<file path="src/rtl/cpu_traffic_gen.sv">
// CPU-side request generator for cache/memory bring-up: LFSR-random or sequential
// write/readback requests paced on ack. Define CPU_TG_TIMEOUT_EN to add the ack watchdog.
module cpu_traffic_gen #(
  parameter int                ADDR_W    = 16,
  parameter int                DATA_W    = 32,
  parameter int                BE_W      = DATA_W / 8,
  parameter logic [ADDR_W-1:0] ADDR_MASK = 16'hFFFF,
  parameter logic [31:0]       SEED      = 32'hACE12345,
  parameter int                GAP       = 4
`ifdef CPU_TG_TIMEOUT_EN
  , parameter int              TIMEOUT_CYC = 1024
`endif
) (
  input  logic              clk,
  input  logic              reset,
  input  logic              start,
  input  logic              mode,
  input  logic [15:0]       req_count,
  input  logic              ack,
  output logic [ADDR_W-1:0] addr,
  output logic              wr,
  output logic              rd,
  output logic [DATA_W-1:0] wdata,
  output logic [BE_W-1:0]   bval,
  output logic              busy,
  output logic              done,
  output logic [15:0]       issued,
  output logic              timeout_err
);

  localparam logic [31:0] LFSR_POLY = 32'h80200003;
  localparam int          GAP_W     = (GAP > 1) ? $clog2(GAP) : 1;

  typedef enum logic [1:0] {ST_IDLE, ST_GAP, ST_REQ, ST_FIN} state_t;

  state_t              state;
  logic [31:0]         lfsr;
  logic [31:0]         lfsr_next;
  logic [ADDR_W-1:0]   seq_addr;
  logic [ADDR_W-1:0]   seq_cur;
  logic [ADDR_W-1:0]   seq_next;
  logic [ADDR_W:0]     seq_sum;
  logic [2*ADDR_W-1:0] seq_pat;
  logic                seq_rd;
  logic [GAP_W-1:0]    gap_cnt;
  logic                mode_q;
  logic [15:0]         count_q;
  logic [DATA_W-1:0]   rnd_wdata;
  logic [DATA_W-1:0]   seq_wdata;
  logic [BE_W-1:0]     rnd_bval;

`ifdef CPU_TG_TIMEOUT_EN
  localparam int TO_W = $clog2(TIMEOUT_CYC + 1);
  logic [TO_W-1:0] wd_cnt;
  logic            timeout_q;
  assign timeout_err = timeout_q;
`else
  assign timeout_err = 1'b0;
`endif

  // Candidate next request for both modes; the FSM picks one when leaving GAP.
  always_comb begin
    lfsr_next = (lfsr >> 1) ^ (lfsr[0] ? LFSR_POLY : 32'h0);
    seq_cur   = seq_addr & ADDR_MASK;
    seq_pat   = {seq_cur, ~seq_cur};
    seq_sum   = {1'b0, seq_addr} + (ADDR_W+1)'(BE_W);
    seq_next  = (seq_sum > {1'b0, ADDR_MASK}) ? '0 : seq_sum[ADDR_W-1:0];
    for (int i = 0; i < DATA_W; i++) begin
      rnd_wdata[i] = lfsr[i % 32];
      seq_wdata[i] = seq_pat[i % (2*ADDR_W)];
    end
    rnd_bval = BE_W'(lfsr[0]) << (int'(lfsr[31:24]) % BE_W);
  end

  always_ff @(posedge clk or negedge reset) begin
    if (!reset) begin
      state    <= ST_IDLE;
      lfsr     <= SEED;
      seq_addr <= '0;
      seq_rd   <= 1'b0;
      gap_cnt  <= '0;
      mode_q   <= 1'b0;
      count_q  <= '0;
      addr     <= '0;
      wr       <= 1'b0;
      rd       <= 1'b0;
      wdata    <= '0;
      bval     <= '0;
      busy     <= 1'b0;
      done     <= 1'b0;
      issued   <= '0;
`ifdef CPU_TG_TIMEOUT_EN
      wd_cnt    <= '0;
      timeout_q <= 1'b0;
`endif
    end else begin
      done <= 1'b0;
      case (state)
        ST_IDLE: begin
          if (start) begin
            mode_q  <= mode;
            count_q <= req_count;
            issued  <= '0;
            busy    <= 1'b1;
            seq_rd  <= 1'b0;
            gap_cnt <= '0;
`ifdef CPU_TG_TIMEOUT_EN
            timeout_q <= 1'b0;
`endif
            if (req_count == 16'd0) begin
              state <= ST_FIN;
              done  <= 1'b1;
            end else begin
              state <= ST_GAP;
            end
          end
        end
        ST_GAP: begin
          if (gap_cnt == GAP_W'(GAP - 1)) begin
            gap_cnt <= '0;
            state   <= ST_REQ;
`ifdef CPU_TG_TIMEOUT_EN
            wd_cnt  <= '0;
`endif
            if (!mode_q) begin
              addr  <= lfsr[ADDR_W:1] & ADDR_MASK;
              wr    <= lfsr[0];
              rd    <= ~lfsr[0];
              wdata <= rnd_wdata;
              bval  <= rnd_bval;
              lfsr  <= lfsr_next;
            end else begin
              // Write then read back the same address; advance only after the read.
              addr   <= seq_cur;
              wr     <= ~seq_rd;
              rd     <= seq_rd;
              wdata  <= seq_wdata;
              bval   <= seq_rd ? '0 : '1;
              seq_rd <= ~seq_rd;
              if (seq_rd) seq_addr <= seq_next;
            end
          end else begin
            gap_cnt <= gap_cnt + 1'b1;
          end
        end
        ST_REQ: begin
          if (ack) begin
            wr     <= 1'b0;
            rd     <= 1'b0;
            bval   <= '0;
            issued <= issued + 16'd1;
            if (issued + 16'd1 == count_q) begin
              state <= ST_FIN;
              done  <= 1'b1;
            end else begin
              state <= ST_GAP;
            end
          end
`ifdef CPU_TG_TIMEOUT_EN
          else if (wd_cnt == TO_W'(TIMEOUT_CYC - 1)) begin
            wr        <= 1'b0;
            rd        <= 1'b0;
            bval      <= '0;
            timeout_q <= 1'b1;
            state     <= ST_FIN;
            done      <= 1'b1;
          end else begin
            wd_cnt <= wd_cnt + 1'b1;
          end
`endif
        end
        ST_FIN: begin
          busy  <= 1'b0;
          state <= ST_IDLE;
        end
        default: state <= ST_IDLE;
      endcase
    end
  end

endmodule

</file>
<file path="config.mk">
export PLATFORM = ihp-sg13g2
export DESIGN_NAME = cpu_traffic_gen
export DESIGN_NICKNAME = d
export VERILOG_FILES = /design/src/rtl/cpu_traffic_gen.sv
export SDC_FILE = /design/constraint.sdc
export NUM_CORES = 1
export LEC_CHECK = 0
export CORE_ASPECT_RATIO = 1.4
export CORE_UTILIZATION = 55
export CTS_CLUSTER_SIZE = 5
export DETAILED_ROUTE_END_ITERATION = 8
export DONT_BUFFER_PORTS = 1
export PLACE_DENSITY = 0.74
export SLEW_MARGIN = 20
export SYNTH_ARGS = -nofsm -noshare
export SYNTH_HDL_FRONTEND = slang
export SYNTH_SLANG_ARGS = --single-unit
</file>
<file path="constraint.sdc">
create_clock -name clk -period 1.8 [get_ports clk]
set_input_delay 0.18 -clock clk [delete_from_list [all_inputs] [get_ports clk]]
set_output_delay 0.18 -clock clk [all_outputs]
set_load 0.005 [all_outputs]
</file>
== Yosys cells after proc, flatten, opt, wreduce, memory -nomap -nowiden ==
Cells that the tools add are included.

* Mux-type cells: 39
* Bitwise gates (word level): 5
* Add/subtract/negate cells: 3
* Shifts and indexed selects: 1
* Equality and inequality tests: 9
* $lt $le $gt $ge: 1
* Reductions and logical operators: 16

{| class="wikitable"
|+ Operators by type and width
! cell !! count
|-
| 16-bit two-way mux || 4
|-
| 32-bit two-way mux || 2
|-
| 16-bit case mux with 2 select lines || 1
|-
| 31-bit by 32-bit bitwise XOR with 32-bit output || 1
|-
| 16-bit by 3-bit adder with 17-bit output, second input constant || 1
|-
| 17-bit by 16-bit greater-than comparator with 1-bit output, second input constant || 1
|-
| 16-bit by 1-bit adder with 16-bit output, second input constant || 1
|-
| 16-bit == test || 1
|-
| 16-bit logical NOT || 1
|-
| 4-bit two-way mux || 4
|-
| 16-bit inverter || 1
|-
| 2-bit two-way mux || 7
|-
| 1-bit two-way mux || 13
|-
| 3-bit AND reduction || 4
|-
| 1-bit case mux with 2 select lines || 5
|-
| 2-bit inequality test, second input constant || 4
|-
| 2-bit case mux with 4 select lines || 1
|-
| 4-bit case mux with 2 select lines || 1
|-
| 2-bit AND reduction || 4
|-
| 4-bit AND reduction || 2
|-
| 2-bit nonzero test || 4
|-
| 2-bit == test, second input constant || 3
|-
| 2-bit case mux with 2 select lines || 1
|-
| 1-bit by 2-bit left shift with 4-bit output || 1
|-
| 4 further kinds || 6
|}

* Bits in registers: 142
* Word-level logic and storage cells: 89

== Longest topological paths before layout ==
Gate-level depths: netlist (run 1).

* Depth after elaboration: 5
* Depth in mapped cells: 10
* Depth with buffers taken out: 6

== Least setup slack after synthesis (run 1) ==
Ideal clock, no wire load.

* Path kind: reg-to-reg
* From: register issued[2]
* To: register done
* Cell stages (with the launch flop): 10
* Required time: 1.671 ns
* Clock period less this slack: 1.404 ns
* Slack: 0.396 ns
* Arrival: 1.276 ns
* Cell sequence: dfrbpq_1 -> buf_8 -> nand3_1 -> buf_2 -> nor4_2 -> buf_8 -> nand3_1 -> a221oi_1 -> nand4_1 -> o21ai_1

* Word-level cells in the longest chain between the ends: 5

{| class="wikitable"
|+ RTL lines
! what !! line !! text
|-
| start: declaration || 27 || <nowiki>output logic [15:0] issued,</nowiki>
|-
| start signal: assignment || 151 || <nowiki>issued <= issued + 16'd1;</nowiki>
|-
| 16-bit by 1-bit adder with 16-bit output || 152 || <nowiki>if (issued + 16'd1 == count_q) begin</nowiki>
|-
| 16-bit == test || 152 ||
|-
| 1-bit two-way mux || 152 ||
|-
| 1-bit two-way mux || 147 || <nowiki>if (ack) begin</nowiki>
|-
| 1-bit case mux with 2 select lines || 98 || <nowiki>case (state)</nowiki>
|-
| end signal: assignment || 97 || <nowiki>done <= 1'b0;</nowiki>
|-
| end signal: assignment || 112 || <nowiki>done <= 1'b1;</nowiki>
|-
| end signal: assignment || 154 || <nowiki>done <= 1'b1;</nowiki>
|-
| end: declaration || 26 || <nowiki>output logic done,</nowiki>
|}

Every way passes these cells.
A chain may end at the register's enable or synchronous reset.

== Final worst setup path (run 1) ==
* From: register issued[7]
* To: register done

The elaborated chain is that of the path after synthesis.

==> impl_metrics.env, run 1 <==
export IMPL_crit_arrival_ns=1.80
export IMPL_grt_setup_unrepaired="false"
export IMPL_seq_area_frac_synth_pct=56.5
export IMPL_synth_seq_cells=140
export IMPL_fp_dieArea_sq_mm=0.0339
export IMPL_viasPerCell=6.73
export IMPL_fin_crit_sh_pct=87.4
export IMPL_cts_sinks=140
export IMPL_worstReg2RegStart="issued[7]"
export IMPL_r2r_end="done"
export IMPL_reg2reg_slack_ns=0.23
export IMPL_p_per_area_mw_per_mm2=868
export IMPL_start_util_pct=55.7
export IMPL_drt_wl_total_um=23400
export IMPL_setup_tns_ns=0
export IMPL_grt_max_degree=137
export IMPL_cts_resized=0
export IMPL_place_congestion=0.526
export IMPL_leakage_uw=0.602
export IMPL_violations="hold timing, fanout limit"
export IMPL_vias=5047
export IMPL_syn_avg_cell_area_sq_um=18.2
export IMPL_status="complete, but fails checks"
export IMPL_die_width_um=161
export IMPL_required_ns=2.02
export IMPL_drv_cap=0
export IMPL_cts_buffers=49
export IMPL_pin_count=94
export IMPL_max_freq_mhz=636
export IMPL_setup_ws_ns=0.228
export IMPL_ir_worst_vdd_mv=13.2
export IMPL_hold_violations=24
export IMPL_setup_viol_count_final=0
export IMPL_skew_ns=0.0151
export IMPL_place_hpwl_um=16500
export IMPL_hold_ws_ns=-0.0600
export IMPL_track_usage_pct=9.43
export IMPL_worst_pin_slew_ns=0.489
export IMPL_insertion_delay_ns=0.37
export IMPL_crit_path_start_kind="register"
export IMPL_initialDrtViolationCount=323
export IMPL_slew_violations=0
export IMPL_grt_pass1_vias=5107
export IMPL_drc=0
export IMPL_endpoint_kind="register"
export IMPL_min_path_type="in2async"
export IMPL_core_sq_mm=0.0218
export IMPL_clockBufferDepth=3
export IMPL_dieHeight_um=211
export IMPL_drive_gt1_share_pct=7.73
export IMPL_wire_per_inst_um=31.2
export IMPL_syn_inst=667
export IMPL_path_clk_slew_ns=0.02
export IMPL_layout_min_cycle_time_ns=1.57
export IMPL_grt_pass1_wl_um=36600
export IMPL_maxSlewHeadroom_pct=80.5
export IMPL_area_growth_pct=15.1
export IMPL_antenna_diode_count=0
export IMPL_post_place_ws_ns=0.275
export IMPL_rows=46
export IMPL_dr_pass1_iters=4
export IMPL_reg2reg_depth=7
export IMPL_taps=0
export IMPL_h_tree_depth=5
export IMPL_cts_tree="built"
export IMPL_nets=761
export IMPL_ant_nets=0
export IMPL_syn_area_sq_mm=0.0121
export IMPL_ys_warn_count=1
export IMPL_syn_nets=688
export IMPL_port_buffers=0
export IMPL_synth_distinct_cells=31
export IMPL_clockRootBuffer="buf_8"
export IMPL_path_class="reg2reg"
export IMPL_antenna_found_initial=0
export IMPL_overflow=0
export IMPL_finalPower_uw=12100
export IMPL_critPathMaxFanout=6
export IMPL_drv_fanout=2
## metrics by stage
step	cell area [sq um]	utilization (%)	std cells
detailed placement	12000	55.3	667
CTS	13900	64.0	748
floorplan	12100	-	667
global route	14000	64.2	750
global placement	12000	55.3	667
finish	14000	64.2	750
## cells in the final DEF (no fill, tap or decap), drive strengths merged, types with 19 or more instances in the layout
| cell | Yosys | routed |
|---|---|---|
| dfrbpq | 140 | 140 |
| o21ai | 102 | 102 |
| buf | 51 | 100 |
| nand2 | 85 | 85 |
| a21oi | 44 | 44 |
| mux2 | 43 | 43 |
| inv | 25 | 37 |
| xnor2 | 22 | 22 |
| dlygate4sd3 | 0 | 22 |
| nor2 | 21 | 21 |
| nand3 | 19 | 19 |
## cell usage after synthesis
cell type  instances  area [sq um]
a21o_1            13           165
a21oi_1           44           399
a221oi_1           2          29.0
a22oi_1            6          65.1
and2_1            10          90.7
and3_1             4          50.8
and4_1             3          43.5
buf_1             37           269
buf_2              7          63.5
buf_8              7           165
dfrbpq_1         140          6860
inv_1             25           136
mux2_1            43           780
nand2_1           84           610
nand2_2            1          10.9
nand2b_1          12           109
nand3_1           19           172
nand3b_1           7          88.9
nand4_1            6          65.3
nor2_1            21           152
nor2b_1           14           127
nor3_1            13           118
nor3_2             1          16.3
nor4_1             7          76.2
nor4_2             2          43.5
o21ai_1          102           925
or2_1              3          27.2
or4_1              4          58.1
tielo              1          7.26
xnor2_1           22           319
xor2_1             7           102
## worst max-delay path by stage
| stage | start | to | slack, ns | cells past startpoint |
|---|---|---|---|---|
| 2_1_floorplan | issued[2] | done | 0.40 | 9 |
| 3_3_place_gp | issued[7] | done | 0.33 | 7 |
| 3_5_place_dp | issued[7] | done | 0.27 | 7 |
| 4_1_cts | issued[7] | done | 0.23 | 7 |
| 5_1_grt | issued[7] | done | 0.04 | 7 |
| 6_report | issued[7] | done | 0.23 | 7 |
## per-layer routing
metal	wire, um	global-route usage (%)
Metal4	1140	0.372
Metal5	0	0
Metal3	9080	12.7
Metal2	13200	26.3
## cell type report
class	count	area, sq um
Timing Repair Buffer	73	758
Sequential cell	140	6860
Clock buffer	49	1500
Fill cell	999	7810
Tie cell	1	7.26
Inverter	25	136
Multi-Input combinational cell	450	4640
Clock inverter	12	65.3
## worst max-delay path: stages, from the launching register on
cell and delay [ns]:
dfrbpq_1 0.26, nand3_1 0.18, nor4_2 0.26, buf_1 0.15, nand3_1 0.15, xnor2_1 0.11, nand4_1 0.17, o21ai_1 0.14
## kinds of logic after synthesis
family / share of synthesized area [%]
buf+inv: 5.21
xor+xnor: 3.47
mux: 6.42
other cells: 0.0598
simple gates: 15.3
compound gates: 13.0
flops: 56.5
## where the power goes
part	switching, uW	internal (uW)
combinational	1020	944
clock	1120	2650
sequential	661	5730
## registers in the layout, summed over array words and instances (netlist names)
register / count
seq_rd: 1
mode_q: 1
state: 2
busy: 1
lfsr: 32
bval: 4
done: 1
addr: 16
wr: 1
gap_cnt: 2
wdata: 32
seq_addr: 14
rd: 1
issued: 16
count_q: 16
## what timing repair did
| action | 4_1_cts | 5_1_grt |
|---|---|---|
| endpoints found under the hold margin | 21 | 17 |
| setup endpoints to repair | 0 | 0 |
| setup buffers | 0 | 0 |
| hold buffers | 20 | 2 |
No activity file was read; power rests on OpenSTA's default activity.
==> run 2: changes to the inputs <==
CORE_UTILIZATION = 43   (was 55)
PLACE_DENSITY = not set   (was 0.74)
clock period = 1.7 ns   (was 1.8 ns; I/O delays follow)
==> run 2 against run 1 <==
Compared with the run above: the run still ends with hold timing, fanout limit unresolved; die area up 22%; clock power up 6.1%; hold slack better by 0.0010 ns; fmax up 0.29%; sequential power up 5.8%; clock skew down 0.0041 ns; first-iteration DRC count down 10%.
==> impl_metrics.env, run 2 (same netlist as run 1, synthesis figures left out) <==
export IMPL_layout_min_cycle_time_ns=1.57
export IMPL_dr_pass1_iters=4
export IMPL_status="complete, but fails checks"
export IMPL_power_frac_clock_pct=31.2
export IMPL_drive_gt1_share_pct=7.41
export IMPL_postCtsSetupBuffers=0
export IMPL_crit_arrival_ns=1.79
export IMPL_nets=767
export IMPL_switching_share_pct=22.9
export IMPL_hold_ws_ns=-0.0590
export IMPL_cts_tree="built"
export IMPL_initialDrtViolationCount=290
export IMPL_hold_violations=25
export IMPL_grt_max_degree=118
export IMPL_worst_pin_slew_ns=0.344
export IMPL_antenna_found_initial=0
export IMPL_min_path_type="in2async"
export IMPL_top_regs="lfsr (32), wdata (32)"
export IMPL_final_common_cell="dfrbpq_1"
export IMPL_finalPower_uw=12800
export IMPL_post_place_ws_ns=0.157
export IMPL_taps=0
export IMPL_overflow=0
export IMPL_dp_cells=671
export IMPL_die_width_um=177
export IMPL_h_tree_depth=5
export IMPL_seqPwrFrac_pct=52.7
export IMPL_violations="hold timing, fanout limit"
export IMPL_max_freq_mhz=638
export IMPL_setup_tns_ns=0
export IMPL_rows=52
export IMPL_fin_crit_sh_pct=92.2
export IMPL_skew_ns=0.0110
export IMPL_insertion_delay_ns=0.36
export IMPL_drc=0
export IMPL_setup_viol_count_final=0
export IMPL_critPathMaxFanout=5
export IMPL_endpoint_kind="register"
export IMPL_leakage_uw=0.969
export IMPL_cts_buffers=49
export IMPL_ant_nets=0
export IMPL_nFillCells=1511
export IMPL_area_growth_pct=15.2
export IMPL_grt_pass1_wl_um=35900
export IMPL_crit_path_start_kind="register"
export IMPL_drv_fanout=1
export IMPL_place_hpwl_um=16800
export IMPL_fp_dieArea_sq_mm=0.0414
export IMPL_cts_sinks=140
export IMPL_final_cell_mix="dfrbpq_1, o21ai_1, nand2_1"
export IMPL_grt_pass1_vias=5067
export IMPL_pin_count=94
export IMPL_antenna_diode_count=0
export IMPL_p_per_area_mw_per_mm2=916
export IMPL_pwr_share_comb_pct=16.1
export IMPL_clockRootBuffer="buf_8"
export IMPL_drt_wl_total_um=23100
export IMPL_port_buffers=0
export IMPL_wire_per_inst_um=30.5
export IMPL_start_util_pct=43.6
export IMPL_path_clk_slew_ns=0.03
export IMPL_path_class="reg2reg"
export IMPL_p_int_uw=9870
export IMPL_grt_setup_unrepaired="false"
export IMPL_required_ns=1.93
export IMPL_setup_ws_ns=0.132
export IMPL_maxSlewHeadroom_pct=86.3
export IMPL_ir_worst_vdd_mv=10.8
export IMPL_netSwitchingPower_uw=2940
export IMPL_drv_cap=0
export IMPL_track_usage_pct=7.52
export IMPL_place_congestion=0.547
export IMPL_viasPerCell=6.62
export IMPL_vias=5001
export IMPL_slew_violations=0
export IMPL_dieHeight_um=234
export IMPL_clockBufferDepth=3
export IMPL_layoutNonFillerInstCount=756
export IMPL_core_sq_mm=0.0278
run 2: power groups by stage:
stage,Clock (uW),Combinational (uW),Sequential (uW)
5_1_grt,4200,2300,6890
4_1_cts,4010,2050,6790
3_3_place_gp,0,1940,6790
6_report,4000,2060,6760
2_1_floorplan,0,1700,6480
3_5_place_dp,0,2000,6830
run 2: final timing paths:
kind | start | end | cells past startpoint | slack [ns]
max reg2reg | issued[6] | state[1] | 6 | 0.13
max | issued[6] | state[1] | 6 | 0.13
min reg2reg | seq_addr[15] | seq_addr[15] | 1 | 0.28
min in group clk | start | done | 3 | 0.03
max in group asynchronous | reset | issued[8] | 3 | 0.90
min | reset | state[1] | 0 | -0.06
run 2: routing by layer:
| metal | wire (um) | global-route usage (%) |
|---|---|---|
| Metal5 | 0 | 0 |
| Metal2 | 13300 | 20.4 |
| Metal3 | 9370 | 10.7 |
| Metal4 | 360 | 0 |
run 2: critical path, cell delays in order (launching register included):
cell and delay (ns):
dfrbpq_1 0.21, nand3_1 0.25, nor4_2 0.32, nand3_1 0.16
a221oi_1 0.18, nand4_1 0.18, o21ai_1 0.13
run 2: through the flow:
stage / util (%) / instance area [sq um]
floorplan: - / 12100
global placement: 43.4 / 12100
detailed placement: 43.4 / 12100
CTS: 50.2 / 14000
global route: 50.3 / 14000
finish: 50.3 / 14000
run 2: final cells by class:
| class | instances | area [sq um] | area share, % |
|---|---|---|---|
| tie cells | 1 | 7.26 | 0.0519 |
| flip-flops and latches | 140 | 6860 | 49.0 |
| repair buffers | 79 | 775 | 5.54 |
| inverters | 25 | 136 | 0.973 |
| clock inverters | 12 | 65.3 | 0.467 |
| clock buffers | 49 | 1500 | 10.8 |
| multi-input cells | 450 | 4640 | 33.2 |
run 2: what timing repair did:
item | CTS | global route
hold endpoints to repair | 44 | 0
resized for setup | 0 | 0
hold buffers | 20 | 0
endpoints found under the setup margin | 0 | 0
